$ cat src/rtl/bw_clk_cclk_hdr_ctl.sv
`default_nettype none
// ============================================================================
// Module      : bw_clk_cclk_hdr_ctl
// Description : Cluster-header clock controller at the receive end of the
//               global clock tree. It runs on the arriving gclk and does four
//               things:
//                 - synchronises the asynchronous cluster clock-enable
//                   request (cken_req),
//                 - sequences the header gating cell on and off, with
//                   programmable settle (start) and drain (stop) delays,
//                 - supports debug clock-stretch pulses,
//                 - returns a settled acknowledge (cken_ack) to the clock
//                   controller.
//
// Ports       : gclk        - global clock as received at the cluster
//               grst        - asynchronous active-high reset
//               cken_req    - async cluster clock-enable request
//               start_dly   - settle cycles before enabling (quasi-static)
//               stop_dly    - drain cycles before disabling (quasi-static)
//               stretch_req - gclk-synchronous single-cycle stretch request
//               stretch_len - cycles clk_en is held low per stretch
//               clk_en      - enable to header gating cell (dedicated flop)
//               cken_ack    - settled acknowledge of cken_req
//               state_o     - FSM state (OFF=0 START=1 ON=2 STOP=3 STRETCH=4)
//               busy        - high while in START, STOP or STRETCH
//
// Revision    : 1.0 - initial release
// ============================================================================
module bw_clk_cclk_hdr_ctl #(
    parameter int SYNC_STAGES = 2,
    parameter int CNT_W       = 4
) (
    input  logic             gclk,
    input  logic             grst,
    input  logic             cken_req,
    input  logic [CNT_W-1:0] start_dly,
    input  logic [CNT_W-1:0] stop_dly,
    input  logic             stretch_req,
    input  logic [CNT_W-1:0] stretch_len,
    output logic             clk_en,
    output logic             cken_ack,
    output logic [2:0]       state_o,
    output logic             busy
);

    // A single-flop synchroniser is never acceptable for cken_req.
    // Smaller settings are therefore raised to two stages.
    localparam int c_sync_n = (SYNC_STAGES < 2) ? 2 : SYNC_STAGES;

    typedef enum logic [2:0] {
        ST_OFF     = 3'd0,
        ST_START   = 3'd1,
        ST_ON      = 3'd2,
        ST_STOP    = 3'd3,
        ST_STRETCH = 3'd4
    } state_t;

    state_t             r_state;
    state_t             w_state_nxt;
    logic [CNT_W-1:0]   r_cnt;
    logic [CNT_W-1:0]   w_cnt_nxt;
    logic               r_clk_en;
    logic               w_clk_en_nxt;
    logic               r_ack;
    logic               w_ack_nxt;
    logic               r_busy;
    logic               w_busy_nxt;
    logic [c_sync_n-1:0] r_sync;
    logic               w_req_s;
    logic               w_cnt_zero;

    // ------------------------------------------------------------------
    // cken_req synchroniser. This is the only logic that samples the raw
    // request; everything downstream uses w_req_s.
    // ------------------------------------------------------------------
    always_ff @(posedge gclk or posedge grst) begin
        if (grst) begin
            r_sync <= '0;
        end else begin
            r_sync <= {r_sync[c_sync_n-2:0], cken_req};
        end
    end

    assign w_req_s    = r_sync[c_sync_n-1];
    assign w_cnt_zero = (r_cnt == '0);

    // ------------------------------------------------------------------
    // State, counter and output registers. clk_en comes straight from a
    // flop so the gating cell never sees a decode glitch.
    // ------------------------------------------------------------------
    always_ff @(posedge gclk or posedge grst) begin
        if (grst) begin
            r_state  <= ST_OFF;
            r_cnt    <= '0;
            r_clk_en <= 1'b0;
            r_ack    <= 1'b0;
            r_busy   <= 1'b0;
        end else begin
            r_state  <= w_state_nxt;
            r_cnt    <= w_cnt_nxt;
            r_clk_en <= w_clk_en_nxt;
            r_ack    <= w_ack_nxt;
            r_busy   <= w_busy_nxt;
        end
    end

    // ------------------------------------------------------------------
    // Next-state and next-output logic. The counter is loaded only when a
    // state is entered. It then counts down to zero in that state.
    // ------------------------------------------------------------------
    always_comb begin
        w_state_nxt  = r_state;
        w_cnt_nxt    = r_cnt;
        w_clk_en_nxt = r_clk_en;
        w_ack_nxt    = r_ack;

        case (r_state)
            ST_OFF: begin
                w_clk_en_nxt = 1'b0;
                w_ack_nxt    = 1'b0;
                if (w_req_s) begin
                    w_state_nxt = ST_START;
                    w_cnt_nxt   = start_dly;
                end
            end

            ST_START: begin
                w_clk_en_nxt = 1'b0;
                if (!w_req_s) begin
                    // Request withdrawn before settling.
                    // Abort without ever enabling the clock.
                    w_state_nxt = ST_OFF;
                end else if (w_cnt_zero) begin
                    w_state_nxt  = ST_ON;
                    w_clk_en_nxt = 1'b1;
                    w_ack_nxt    = 1'b1;
                end else begin
                    w_cnt_nxt = r_cnt - CNT_W'(1);
                end
            end

            ST_ON: begin
                w_clk_en_nxt = 1'b1;
                w_ack_nxt    = 1'b1;
                // A disable request wins over a simultaneous stretch.
                // That stretch is dropped, not queued.
                if (!w_req_s) begin
                    w_state_nxt = ST_STOP;
                    w_cnt_nxt   = stop_dly;
                end else if (stretch_req && (stretch_len != '0)) begin
                    w_state_nxt  = ST_STRETCH;
                    w_cnt_nxt    = stretch_len - CNT_W'(1);
                    w_clk_en_nxt = 1'b0;
                end
            end

            ST_STOP: begin
                // Clock stays on while the pipeline drains. A returning
                // request is not looked at here. OFF will pick it up.
                if (w_cnt_zero) begin
                    w_state_nxt  = ST_OFF;
                    w_clk_en_nxt = 1'b0;
                    w_ack_nxt    = 1'b0;
                end else begin
                    w_cnt_nxt = r_cnt - CNT_W'(1);
                end
            end

            ST_STRETCH: begin
                // The counter was loaded with len-1, and the exit edge
                // itself is one low cycle. Together that gives exactly
                // stretch_len low cycles. A falling request waits in the
                // synchroniser until ON.
                if (w_cnt_zero) begin
                    w_state_nxt  = ST_ON;
                    w_clk_en_nxt = 1'b1;
                end else begin
                    w_clk_en_nxt = 1'b0;
                    w_cnt_nxt    = r_cnt - CNT_W'(1);
                end
            end

            default: begin
                // Unused encodings fall back to a safe, gated-off state.
                w_state_nxt  = ST_OFF;
                w_cnt_nxt    = '0;
                w_clk_en_nxt = 1'b0;
                w_ack_nxt    = 1'b0;
            end
        endcase

        w_busy_nxt = (w_state_nxt == ST_START) ||
                     (w_state_nxt == ST_STOP)  ||
                     (w_state_nxt == ST_STRETCH);
    end

    assign clk_en   = r_clk_en;
    assign cken_ack = r_ack;
    assign state_o  = r_state;
    assign busy     = r_busy;

endmodule
`default_nettype wire

$ cat config.mk
export PLATFORM = ihp-sg13g2
export DESIGN_NAME = bw_clk_cclk_hdr_ctl
export DESIGN_NICKNAME = d
export VERILOG_FILES = /design/src/rtl/bw_clk_cclk_hdr_ctl.sv
export SDC_FILE = /design/constraint.sdc
export NUM_CORES = 1
export LEC_CHECK = 0
export ABC_AREA = 1
export BUFFER_PORTS_ARGS = -buffer_cell sg13g2_buf_2
export CAP_MARGIN = 5
export CORE_AREA = 18 18 81 84
export CTS_CLUSTER_SIZE = 6
export DETAILED_ROUTE_END_ITERATION = 10
export DIE_AREA = 0 0 99 102
export PLACE_DENSITY_LB_ADDON = 0.1
export RECOVER_POWER = 100
export SETUP_SLACK_MARGIN = 0.4
export SYNTH_ARGS = -nofsm -noshare
export SYNTH_HDL_FRONTEND = slang
export SYNTH_SLANG_ARGS = --single-unit
$ cat constraint.sdc
create_clock -name gclk -period 1.05 [get_ports gclk]
set_input_delay 0.0525 -clock gclk [delete_from_list [all_inputs] [get_ports gclk]]
set_output_delay 0.0525 -clock gclk [all_outputs]
set_load 0.02 [all_outputs]
* After elaboration in Yosys (flattened, before gate mapping)
Index checks and enable logic that the tools add are counted.
Word-level totals: register bits 12, input port bits 16, output and inout port bits 6, logic and storage cells 52
Cells by class: add/sub/neg operators 2, eq/ne operators 12, mux-type cells 22, bitwise logic cells 1, reductions and logical operators 9
Operators by type and width (count):
- 4-bit 2-to-1 mux | 5
- 3-bit 2-to-1 mux | 6
- 4-bit case mux with 4 select lines | 1
- 3-bit case mux with 5 select lines | 1
- 3-bit by 2-bit == test with 1-bit output, second input constant | 3
- 2-bit != test, second input constant | 4
- 1-bit case mux with 4 select lines | 2
- 4-bit by 1-bit subtractor with 4-bit output, second input constant | 2
- 1-bit 2-to-1 mux | 7
- 3-bit by 1-bit == test with 1-bit output, second input constant | 2
- 3-bit == test, second input constant | 2
- 4-bit logical NOT | 1
- 4-bit AND reduction | 1
- 4-bit nonzero test | 1
- 3-bit logical NOT | 1
- 3-bit != test, second input constant | 1
- 3-bit AND reduction | 1
- 1-bit logical OR | 2
- 2-bit OR reduction | 1
- 1-bit logical AND | 1
- 1-bit NOT | 1

* Depth between registers and ports, before layout
Gate-level depths: netlist (run 1).
depth after elaboration 8, gate-level depth with buffers 9, depth with buffers taken out 9

* Worst setup path before layout (run 1)
No wires, ideal clock.
path kind flip-flop to flip-flop, start register r_state[1], in the netlist state_o[1], end register r_cnt[3], arrival 0.817 ns, setup slack 0.114 ns, cell stages (with the launch flop) 9, path buffers 0, clock period less this slack 0.936 ns, cells stage by stage dfrbpq_1 inv_4 nor3_2 nand2_2 inv_2 nand2_2 nor2b_2 nand2_1 nand2_1
Between the ends: cells in the longest elaborated chain, start to end 3
Ends and longest elaborated chain:
- from (decl) | RTL line 58 | state_t r_state;
- from (signal assigned) | RTL line 99 | r_state <= w_state_nxt;
- 3-bit == test, or another cell as far along | RTL line 117 | case (r_state)
- 2-bit OR reduction (no source line), or another cell as far along
- 4-bit case mux with 4 select lines / 3-bit AND reduction (equally long branches)
- to (signal assigned) | RTL line 100 | r_cnt <= w_cnt_nxt;
- to (decl) | RTL line 60 | logic [CNT_W-1:0] r_cnt;
Parallel ways exist; a longest one is shown, timed or not. A chain may end at the register's enable or synchronous reset.

* Final worst setup path (run 1)
start register r_state[0], in the netlist state_o[0], end register r_cnt[0]
Same word-level chain as after synthesis.

==> impl_results.md, run 1 <==
- Largest cells by area after synthesis: dfrbpq_1 41%, nand2_1 18%, nand3_1 5.7%, nor2b_1 5.0%, inv_1 4.9%
- Min-Delay Path Depth: 5
- Post-DP Area: 1650 um2
- Worst path cell trace: buf_1 -> nor3_2 -> nor2_2 -> inv_2 -> nand2_2 -> nand3_1 -> buf_4 -> nand2_1 -> nand2_1
- Hold Path Sink: state_o[2]$_DFF_PP0_
- Die Ht: 102 um
- Final Hold Viols: 0
- Design area: 1950 um2
- Global-route wire length before repair: 5.20 mm
- VDD IR max: 0.00904 V
- Slew @ Worst Pin: 236 ps
- Clock skew: 4.32 ps
- GPL Wtd Cong: 0.460
- IO Count: 22
- Diodes inserted: 0
- Sequential-to-total area share from yosys stat: 0.409
- Mapped Area: 1440 um2
- Clock share of power: 0.077
- Initial antenna violation count: 0
- Synthesized flop and latch total: 12
- CP Data Required Time: 1120 ps
- Sequential cell area: 593 um2
- Dpl hpwl: 2.48 mm
- Via count: 846
- RSZ-0062 raised after global routing: yes
- Setup slack, reg-to-reg: 60 ps
- Lkg Pwr: 136 nW
- Tmin final: 988 ps
- Clock sinks: 12
- NumNets Final: 187
- Die area: 10,100 um2
- Slowest CP cell: dfrbpq_1
- Die width: 99 um
- Post-synth top area share: 0.409
- Area of the multi-input gates: 769 um2
- Layout cell share with drive strength beyond 1: 0.300
- Combinational share of power: 0.500
- Peak fanout along the critical path: 5
- Drt via density: 4.98
- Maximum clock rate: 1010 MHz
- XOR/XNOR Fraction of Synth Area: 0.0202
- Seq pwr share: 0.423
- Largest net degree at the start of global routing: 9
- Ys Warns: 1
- Core area: 4010 um2
- DR WL/cell: 19.7 um
- Drt drc: 0
- Min-Delay Path Class: input port to flop
- GRT Total Usage: 0.0466
- Port bufs: 21
- Fin crit share: 0.941
- PD cells: 1150 nW/um2
- Clk Latency, worst-skew pair: 170 ps
- Drt first pass iters: 4
- Bufs and invs on worst path: 3
- Largest family of logic cells by synthesized area: simple AND/OR/NAND/NOR gates
- Post-synth top area cell: dfrbpq_1
- CP most frequent cell: nand2_1
- Final setup fails: 0
- Max-fanout violation count: 0
- Rows: 17
- Critical path type: flop to flop
- Outcome: completed
- Vias in the first global route: 846
- Multiplexer share of the synthesized area: 0
- Tap cells: 0
- Int Power: 1.42 mW
- Net Sw Frac: 0.363
- Worst path top cell family by delay: simple AND/OR/NAND/NOR gates
- Root buffer cell: buf_2
- Worst setup EP type: flop
- Mean Syn Cell Area: 12.5 um2
- Startpoint Class: flop
- Post-synthesis simple-gate area fraction: 0.431
- TritonCTS clock tree: built
- Synthesis-to-layout area growth: 35.4%
- TritonCTS buffer count: 3
- Inst Count DP: 138
- Netlist cell types: 16
- Final WL: 3.35 mm
- Clk slew on worst S/H paths: 80 ps
- Final Max Slew Viols: 0
- Sw power: 0.810 mW
- Max Buffers Root-to-Sink: 2
- Final-layout fill cell count: 260
- DRT antenna net count: 0
- First DRT Iteration DRCs: 79
- H-tree Lvls: 1
- Worst hold path startpoint: stretch_req
- Final core occ: 0.486
- Cell count after synthesis: 115
- Reg-to-reg startpoint: state_o[0]$_DFF_PP0_
- GRT Residual Overflow: 0
- Crit path DAT: 1050 ps
- Syn_nets: 131
- FF-to-FF End: r_cnt[0]$_DFFE_PP0P_
- Worst Reg2Reg Path Length in Cells: 9
- Initial core utilization: 0.359
- Total power: 2.23 mW
- Worst rel slew slack: 0.906
- Non-Filler Instances: 170
- Area fraction in compound gates after synthesis: 0.0631
- Max-cap violations: 0
- Worst path max stage delay: 230 ps
[timing repair]
| action | CTS | global route |
|---|---|---|
| pin swaps | 11 | 5 |
| setup buffers | 16 | 11 |
| setup endpoints to repair | 10 | 11 |
| endpoints found under the hold margin | 1 | 0 |
| gates resized for setup | 6 | 9 |
| hold buffers | 1 | 0 |
[flip-flops by register name, summed over array words and instances (netlist names)]
signal	cells
state_o	3
r_cnt	4
r_sync	2
clk_en	1
busy	1
cken_ack	1
[cell type report]
cell class / instances / share of cell area
Inverter: 18 / 0.0568
Multi-Input combinational cell: 85 / 0.395
Clock buffer: 4 / 0.0177
Sequential cell: 12 / 0.304
Timing Repair Buffer: 51 / 0.226
[how the worst max path moves through the flow]
| stage | startpoint | to | slack (ps) | depth (start not counted) |
|---|---|---|---|---|
| after floorplan | state_o[1]$_DFF_PP0_ | r_cnt[3]$_DFFE_PP0P_ | 160 | 8 |
| after global placement | state_o[0]$_DFF_PP0_ | r_cnt[3]$_DFFE_PP0P_ | 70 | 8 |
| after detailed placement | state_o[1]$_DFF_PP0_ | r_cnt[2]$_DFFE_PP0P_ | 80 | 8 |
| after CTS | state_o[1]$_DFF_PP0_ | r_cnt[1]$_DFFE_PP0P_ | 100 | 8 |
| after global routing | state_o[0]$_DFF_PP0_ | r_cnt[0]$_DFFE_PP0P_ | -30 | 9 |
| final | state_o[0]$_DFF_PP0_ | r_cnt[0]$_DFFE_PP0P_ | 60 | 9 |
[cell usage in the layout, fill, tap and decap left out]
| cell | count |
|---|---|
| nor2_1 | 4 |
| buf_2 | 20 |
| nand2_1 | 33 |
| buf_4 | 2 |
| a21oi_1 | 7 |
| nand3_1 | 9 |
| nor2b_1 | 6 |
| xnor2_1 | 2 |
| nor2_2 | 7 |
| nor2b_2 | 3 |
| dfrbpq_2 | 3 |
| nand4_1 | 1 |
| nand2_2 | 8 |
| inv_2 | 4 |
| buf_1 | 31 |
| inv_1 | 13 |
| o21ai_1 | 3 |
| dfrbpq_1 | 9 |
| inv_4 | 1 |
| nor3_2 | 2 |
| buf_8 | 1 |
| dlygate4sd3_1 | 1 |
[power groups by stage]
stage | sequential (mW) | combinational (mW) | clock [mW]
CTS | 0.953 | 0.990 | 0.173
finish | 0.943 | 1.12 | 0.172
global route | 0.954 | 1.26 | 0.195
floorplan | 1.02 | 0.542 | 0
global placement | 0.975 | 0.839 | 0
detailed placement | 0.982 | 0.831 | 0
[synth_stat cells]
cell and instances:
nand2_2 5, nor2b_2 1, nor2b_1 8, nor2_1 7
nand2_1 36, nand4_1 1, inv_1 13, o21ai_1 3
inv_2 4, nand3_1 9, nor2_2 4, inv_4 1
nor3_2 2, xnor2_1 2, a21oi_1 7, dfrbpq_1 12
[metrics by stage]
step           hold WS, ps  setup WS [ps]  setup TNS [ps]
2_1_floorplan         84.7            165               0
3_3_place_gp           144           71.1               0
3_5_place_dp           143           76.9               0
4_1_cts                154            104               0
5_1_grt                166          -29.4           -40.3
6_report               145           61.6               0
[worst register-to-register path, stage delays in order (launching register included)]
cell and delay, ps:
dfrbpq_1 230, buf_1 100, nor3_2 140, nor2_2 70
inv_2 60, nand2_2 50, nand3_1 40, buf_4 100
nand2_1 50, nand2_1 40
[per-layer routing]
| layer | part of all wire | up-vias | wire (um) | global-route usage |
|---|---|---|---|---|
| Metal3 | 0.34 | 11 | 1140 | 0.0643 |
| Metal4 | 0.012 | 0 | 40 | 0 |
| Metal2 | 0.65 | 354 | 2170 | 0.129 |
| Metal5 | 0 | - | 0 | 0 |
| Metal1 | - | 481 | - | - |
[cell families after synthesis]
logic type      after synthesis
simple gates                 73
flops                        12
xor+xnor                      2
buf+inv                      18
compound gates               10
Power figures use the tool's default switching activity.
==> run 2: changes to the inputs <==
--- a/config.mk
+++ b/config.mk
@@ -6,12 +6,13 @@
 export NUM_CORES = 1
 export LEC_CHECK = 0
 export ABC_AREA = 1
-export BUFFER_PORTS_ARGS = -buffer_cell sg13g2_buf_2
 export CAP_MARGIN = 5
 export CORE_AREA = 18 18 81 84
 export CTS_CLUSTER_SIZE = 6
 export DETAILED_ROUTE_END_ITERATION = 10
 export DIE_AREA = 0 0 99 102
+export DONT_BUFFER_PORTS = 1
+export GPL_TIMING_DRIVEN = 0
 export PLACE_DENSITY_LB_ADDON = 0.1
 export RECOVER_POWER = 100
 export SETUP_SLACK_MARGIN = 0.4
==> run 2 against run 1 <==
  * Non-clock buffer count down 29
  * Via count shrank 11%
  * Sequential cell count is the same
  * Largest cell class unchanged
  * Final cell count is 17% lower
  * Register-to-register slack got worse by 20 ps
  * Count of clock-buffer cells in the layout did not move
  * Critical path type unchanged
  * Clock power shrank 9%
  * Highest routed layer is now Metal5
  * Sequential power grew 9%
  * Worst setup slack worse by 19 ps
  * Final area down 12%
  * Critical path depth down 1
  * Die area did not move
==> impl_results.md, run 2 (synthesized netlist as in run 1, its figures left out) <==
- Root buffer cell: buf_2 (unchanged)
- Rows: 17 (unchanged)
- Clk Latency, worst-skew pair: 160 ps (was 170 ps)
- Critical path type: flop to flop (unchanged)
- Setup TNS: 0 ps (unchanged)
- Clock sinks: 12 (unchanged)
- Wire length on Metal2: 1.68 mm (was 2.17 mm)
- Fin crit share: 0.960 (was 0.941)
- Peak fanout along the critical path: 5 (unchanged)
- CP Data Required Time: 1090 ps (was 1120 ps)
- Via count: 756 (was 846)
- Worst rel slew slack: 0.906 (about the same)
- H-tree Lvls: 1 (unchanged)
- Combinational share of power: 0.429 (was 0.500)
- DR WL/cell: 20.9 um (was 19.7 um)
- Final Hold Slack: 107 ps (was 145 ps)
- DRT antenna net count: 0 (unchanged)
- Drt via density: 5.36 (was 4.98)
- Sw power: 0.749 mW (was 0.810 mW)
- Outcome: completed (unchanged)
- Bufs and invs on worst path: 5 (was 3)
- Max-fanout violation count: 0 (unchanged)
- VDD IR max: 0.00788 V (was 0.00904 V)
- Most flop-heavy register: r_cnt (unchanged)
- Most common cell after layout, fill and taps aside: nand2_1 (unchanged)
- Drt first pass iters: 4 (unchanged)
- Clock share of power: 0.076 (was 0.077)
- Metal3 routed WL: 1.07 mm (was 1.14 mm)
- Routed length on Metal4: 190 um (was 40 um)
- Vias in the first global route: 757 (was 846)
- Final Max Slew Viols: 0 (unchanged)
- Inst Count DP: 117 (was 138)
- Worst path max stage delay: 270 ps (was 230 ps)
- Lkg Pwr: 148 nW (was 136 nW)
- GRT Residual Overflow: 0 (unchanged)
- Slew @ Worst Pin: 235 ps (was 236 ps)
- Startpoint Class: flop (unchanged)
- CP most frequent cell: buf_1 (was nand2_1)
- Crit path DAT: 1040 ps (was 1050 ps)
- Tap cells: 0 (unchanged)
- Clk slew on worst S/H paths: 60 ps (was 80 ps)
- Diodes inserted: 0 (unchanged)
- Maximum clock rate: 993 MHz (was 1010 MHz)
- RSZ-0062 raised after global routing: yes (unchanged)
- TritonCTS buffer count: 3 (unchanged)
- Die area: 10,100 um2 (unchanged)
- Final setup fails: 0 (unchanged)
- Worst setup EP type: flop (unchanged)
- Net Sw Frac: 0.361 (was 0.363)
- Largest net degree at the start of global routing: 9 (unchanged)
- First DRT Iteration DRCs: 76 (was 79)
- Largest register FFs: 4 (unchanged)
- Worst path top cell family by delay: buffers and inverters (was simple AND/OR/NAND/NOR gates)
- Synthesis-to-layout area growth: 19.2% (was 35.4%)
- Tmin final: 1010 ps (was 988 ps)
- Max-cap violations: 0 (unchanged)
- Min-Delay Path Class: input port to flop (unchanged)
- Most frequent cells in the layout: 28 x nand2_1, 18 x buf_1, 13 x inv_1, 13 x nand2_2, 9 x nand3_1 (was 33 x nand2_1, 31 x buf_1, 20 x buf_2, 13 x inv_1)
- PnR worst setup slack: 42.5 ps (was 61.6 ps)
- Die Ht: 102 um (unchanged)
- Int Power: 1.33 mW (was 1.42 mW)
- Clock skew: 4.21 ps (was 4.32 ps)
- Max Buffers Root-to-Sink: 2 (unchanged)
- Total power: 2.08 mW (was 2.23 mW)
- Dpl hpwl: 2.28 mm (was 2.48 mm)
- Seq pwr share: 0.495 (was 0.423)
- Place WS: 11.3 ps (was 76.9 ps)
- Initial antenna violation count: 0 (unchanged)
- Final WL: 2.94 mm (was 3.35 mm)
- Die width: 99 um (unchanged)
- TritonCTS clock tree: built (unchanged)
- PD cells: 1210 nW/um2 (was 1150 nW/um2)
- Non-Filler Instances: 141 (was 170)
- Core area: 4010 um2 (unchanged)
- Drt drc: 0 (unchanged)
- Slowest CP cell: dfrbpq_2 (was dfrbpq_1)
- Final Hold Viols: 0 (unchanged)
- Final-layout fill cell count: 270 (was 260)
- Global-route wire length before repair: 4.68 mm (was 5.20 mm)
- GPL Wtd Cong: 0.451 (was 0.460)
- IO Count: 22 (unchanged)
- Port bufs: 0 (was 21)
- NumNets Final: 158 (was 187)
- Layout cell share with drive strength beyond 1: 0.291 (was 0.300)
- GRT Total Usage: 0.0427 (was 0.0466)
- Setup slack, reg-to-reg: 40 ps (was 60 ps)
- Worst path cell trace: inv_4 -> nor3_2 -> buf_1 -> buf_1 -> buf_2 -> buf_1 -> nor2b_1 -> o21ai_1 (was buf_1 -> nor3_2 -> nor2_2 -> inv_2 -> nand2_2 -> nand3_1 -> buf_4 -> nand2_1 -> nand2_1)
- Initial core utilization: 0.359 (unchanged)
run 2: cell types whose count changed in the layout (fill, tap and decap cells not counted), moves of 2 or more:
cell and delta:
nand2_1 -5, dfrbpq_2 +2, buf_1 -13, nand2_2 +5, nor2b_1 +2, dfrbpq_1 -2, buf_2 -15, nor2b_2 -2
run 2: power groups by stage:
stage	sequential, mW	clock, mW	combinational, mW
floorplan	1.02	0	0.542
global placement	1.05	0	0.672
detailed placement	1.05	0	0.664
CTS	1.03	0.166	0.845
global route	1.05	0.181	1.02
finish	1.03	0.157	0.891
run 2: worst min-delay path: stages:
cell and delay, ps:
nand2_2 40, nand2_1 70, nand4_1 50
run 2: cell type report:
class,count,area (um2),share of cell area
clock buffers,4,34.5,0.0201
multi-input cells,85,786,0.458
flip-flops and latches,12,597,0.348
inverters,18,111,0.0645
repair buffers,22,187,0.109
run 2: timing repair:
item,4_1_cts,5_1_grt
setup buffers,16,3
pin swaps,11,1
endpoints found under the hold margin,1,0
gates resized for setup,12,5
setup endpoints to repair,10,10
hold buffers,1,0
run 2: through the flow:
| step | utilization | cell area, um2 |
|---|---|---|
| after floorplan | - | 1440 |
| after global placement | 0.360 | 1440 |
| after detailed placement | 0.364 | 1460 |
| after CTS | 0.419 | 1680 |
| after global routing | 0.428 | 1710 |
| final | 0.428 | 1710 |
run 2: final timing paths:
| path | start | endpoint | cells after the start |
|---|---|---|---|
| setup / recovery | state_o[1]$_DFF_PP0_ | cken_ack$_DFFE_PP0P_ | 8 |
| setup reg to reg | state_o[1]$_DFF_PP0_ | cken_ack$_DFFE_PP0P_ | 8 |
| max in group asynchronous | grst | clk_en$_DFFE_PP0P_ | 2 |
| min in group asynchronous | grst | r_sync[1]$_DFF_PP0_ | 2 |
| hold / removal | stretch_req | clk_en$_DFFE_PP0P_ | 3 |
| hold reg to reg | r_sync[0]$_DFF_PP0_ | r_sync[1]$_DFF_PP0_ | 0 |
run 2: per-layer routing:
layer | up-vias | track usage | share of wire
Metal1 | 416 | - | -
Metal3 | 21 | 0.0565 | 0.36
Metal4 | 2 | 0.0103 | 0.065
Metal2 | 317 | 0.110 | 0.57
Metal5 | - | 0 | 0.00068
==> run 3: changes to the inputs <==
--- a/config.mk
+++ b/config.mk
@@ -8,6 +8,7 @@
 export ABC_AREA = 1
 export CAP_MARGIN = 5
 export CORE_AREA = 18 18 81 84
+export CTS_BUF_LIST = sg13g2_buf_4 sg13g2_buf_8
 export CTS_CLUSTER_SIZE = 6
 export DETAILED_ROUTE_END_ITERATION = 10
 export DIE_AREA = 0 0 99 102
==> run 3 against run 2 <==
  * Fmax increased by 0.19%
  * Sequential power about the same
  * Worst hold slack worse by 9.1 ps
  * Clock skew shrank 1.8 ps
  * Die area is the same
  * Worst setup slack better by 1.9 ps
  * Non-clock buffer count shrank 2
  * Sequential share of layout area rose by 0.11 points
  * Global-route usage down 0.063 points
  * Core utilization decreased by 0.14 points
  * Register-to-register slack is essentially flat
  * Largest power group unchanged
==> impl_results.md, run 3 (synthesized netlist as in run 1, its figures left out) <==
- Min-Delay Path Class: input port to flop (unchanged)
- Wire length on Metal2: 1.67 mm (was 1.68 mm)
- Metal4 track demand over resource: 0.00705 (was 0.0103)
- Worst hold path startpoint: stretch_req (unchanged)
- Clock skew: 2.37 ps (was 4.21 ps)
- Synthesis-to-layout area growth: 18.8% (was 19.2%)
- Most common cell after layout, fill and taps aside: nand2_1 (unchanged)
- Worst path cell trace: inv_4 -> nor3_2 -> buf_1 -> buf_1 -> buf_1 -> buf_1 -> nor2b_1 -> o21ai_1 (was inv_4 -> nor3_2 -> buf_1 -> buf_1 -> buf_2 -> buf_1 -> nor2b_1 -> o21ai_1)
- Most flop-heavy register: r_cnt (unchanged)
- Initial antenna violation count: 0 (unchanged)
- Max-cap violations: 0 (unchanged)
- PnR worst setup slack: 44.4 ps (was 42.5 ps)
- Grt Metal2 use: 0.111 (was 0.110)
- RSZ-0062 raised after global routing: yes (unchanged)
- Port bufs: 0 (unchanged)
- Total power: 2.11 mW (was 2.08 mW)
- Worst setup EP type: flop (unchanged)
- Worst path max stage delay: 260 ps (was 270 ps)
- Worst path top cell family by delay: buffers and inverters (unchanged)
- Die width: 99 um (unchanged)
- Final Max Slew Viols: 0 (unchanged)
- TritonCTS clock tree: built (unchanged)
- Bufs and invs on worst path: 5 (unchanged)
- Setup slack, reg-to-reg: 40 ps (about the same)
- Drt first pass iters: 4 (unchanged)
- GR Layer Usage Metal3: 0.0561 (was 0.0565)
- Global-route wire length before repair: 4.62 mm (was 4.68 mm)
- Hold Path Sink: state_o[1]$_DFF_PP0_ (was clk_en$_DFFE_PP0P_)
- Root buffer cell: buf_4 (was buf_2)
- Largest net degree at the start of global routing: 9 (unchanged)
- Final WL: 2.90 mm (was 2.94 mm)
- GRT Total Usage: 0.0420 (was 0.0427)
- Initial core utilization: 0.359 (unchanged)
- Die Ht: 102 um (unchanged)
- Tmin final: 1010 ps (about the same)
- DRT antenna net count: 0 (unchanged)
- Vias in the first global route: 734 (was 757)
- Worst Reg2Reg Path Length in Cells: 8 (unchanged)
- Maximum clock rate: 994 MHz (was 993 MHz)
- Slowest CP cell: dfrbpq_2 (unchanged)
- VDD IR max: 0.00900 V (was 0.00788 V)
- Via count: 746 (was 756)
- Die area: 10,100 um2 (unchanged)
- Critical path type: flop to flop (unchanged)
- Largest register FFs: 4 (unchanged)
- Tap cells: 0 (unchanged)
- First DRT Iteration DRCs: 67 (was 76)
- DR WL/cell: 20.8 um (was 20.9 um)
- H-tree Lvls: 1 (unchanged)
- CP Data Required Time: 1090 ps (about the same)
- Place WS: 11.3 ps (unchanged)
- Peak fanout along the critical path: 5 (unchanged)
- Final-layout fill cell count: 265 (was 270)
- Fin crit share: 0.958 (was 0.960)
- Metal3 routed WL: 1.04 mm (was 1.07 mm)
- Final core occ: 0.426 (was 0.428)
- Worst rel slew slack: 0.905 (was 0.906)
- Final Hold Viols: 0 (unchanged)
- Routed length on Metal4: 188 um (was 190 um)
- Setup TNS: 0 ps (unchanged)
- FF-to-FF End: cken_ack$_DFFE_PP0P_ (unchanged)
- GRT Residual Overflow: 0 (unchanged)
- Layout cell share with drive strength beyond 1: 0.281 (was 0.291)
- Core area: 4010 um2 (unchanged)
- Max-fanout violation count: 0 (unchanged)
- Drt drc: 0 (unchanged)
- Dpl hpwl: 2.28 mm (unchanged)
- Rows: 17 (unchanged)
- Slew @ Worst Pin: 239 ps (was 235 ps)
- Grt peak-use layer: Metal2 (unchanged)
- Clock sinks: 12 (unchanged)
- Startpoint Class: flop (unchanged)
- GPL Wtd Cong: 0.451 (unchanged)
- Outcome: completed (unchanged)
- Drt via density: 5.37 (was 5.36)
- PD cells: 1230 nW/um2 (was 1210 nW/um2)
- Final setup fails: 0 (unchanged)
- Clk slew on worst S/H paths: 40 ps (was 60 ps)
- Crit path DAT: 1050 ps (was 1040 ps)
- IO Count: 22 (unchanged)
- Most frequent cells in the layout: 28 x nand2_1, 16 x buf_1, 14 x inv_1, 13 x nand2_2, 9 x nand3_1 (was 28 x nand2_1, 18 x buf_1, 13 x inv_1, 13 x nand2_2, 9 x nand3_1)
- Max Buffers Root-to-Sink: 2 (unchanged)
- Min-Delay Path Depth: 3 (unchanged)
- Clk Latency, worst-skew pair: 170 ps (was 160 ps)
- Lkg Pwr: 149 nW (was 148 nW)
- Diodes inserted: 0 (unchanged)
- TritonCTS buffer count: 3 (unchanged)
- NumNets Final: 156 (was 158)
- CP most frequent cell: buf_1 (unchanged)
- Reg-to-reg startpoint: state_o[1]$_DFF_PP0_ (unchanged)
[run 3: cell types whose count changed in the layout (fill, tap and decap cells not counted)]
cell,previous run,this run
buf_2,5,1
buf_4,2,5
buf_1,18,16
inv_1,13,14
nor2_1,4,5
nor2_2,7,6
[run 3: what timing repair did]
action / CTS / global route
pin swaps: 11 / 1
setup buffers: 16 / 1
hold buffers: 1 / 0
hold endpoints to repair: 1 / 0
gates resized for setup: 12 / 2
setup endpoints to repair: 10 / 10
[run 3: worst max-delay path by stage]
stage                              start  cells after the start  slack (ps)              endpoint
floorplan           state_o[1]$_DFF_PP0_                      8         160  r_cnt[3]$_DFFE_PP0P_
global placement    state_o[2]$_DFF_PP0_                      7         -20  r_cnt[1]$_DFFE_PP0P_
detailed placement  state_o[2]$_DFF_PP0_                      7          10  r_cnt[3]$_DFFE_PP0P_
CTS                 state_o[1]$_DFF_PP0_                      9          60  r_cnt[1]$_DFFE_PP0P_
global route        state_o[1]$_DFF_PP0_                      9         -70  r_cnt[3]$_DFFE_PP0P_
finish              state_o[1]$_DFF_PP0_                      8          40  cken_ack$_DFFE_PP0P_
[run 3: power by group]
group	switching (mW)	internal (mW)
registers	0.152	0.882
logic	0.502	0.373
clock network	0.0943	0.108
[run 3: per-layer routing]
metal / part of all wire / vias to the layer above
Metal4: 0.065 / 0
Metal2: 0.58 / 305
Metal1: - / 414
Metal3: 0.36 / 27
Metal5: 0 / -
[run 3: stage by stage]
stage	cell area, um2	hold slack (ps)	cells
floorplan	1440	84.7	115
global placement	1440	85.0	115
detailed placement	1460	85.0	117
CTS	1690	88.1	138
global route	1710	107	139
finish	1710	98.0	139
[run 3: final cells by class]
type / instances / area [um2] / share of cell area
clock buffer: 3 / 43.5 / 0.0255
clock inverter: 1 / 5.44 / 0.00318
inverter: 18 / 111 / 0.0648
multi-input combinational: 85 / 782 / 0.458
sequential: 12 / 597 / 0.349
timing repair buffer: 20 / 171 / 0.0998
[run 3: worst reg2reg max path, stage delays in order, from the launching register on]
cell,delay (ps)
dfrbpq_2,260
inv_4,40
nor3_2,140
buf_1,110
buf_1,70
buf_1,70
buf_1,70
nor2b_1,40
o21ai_1,80
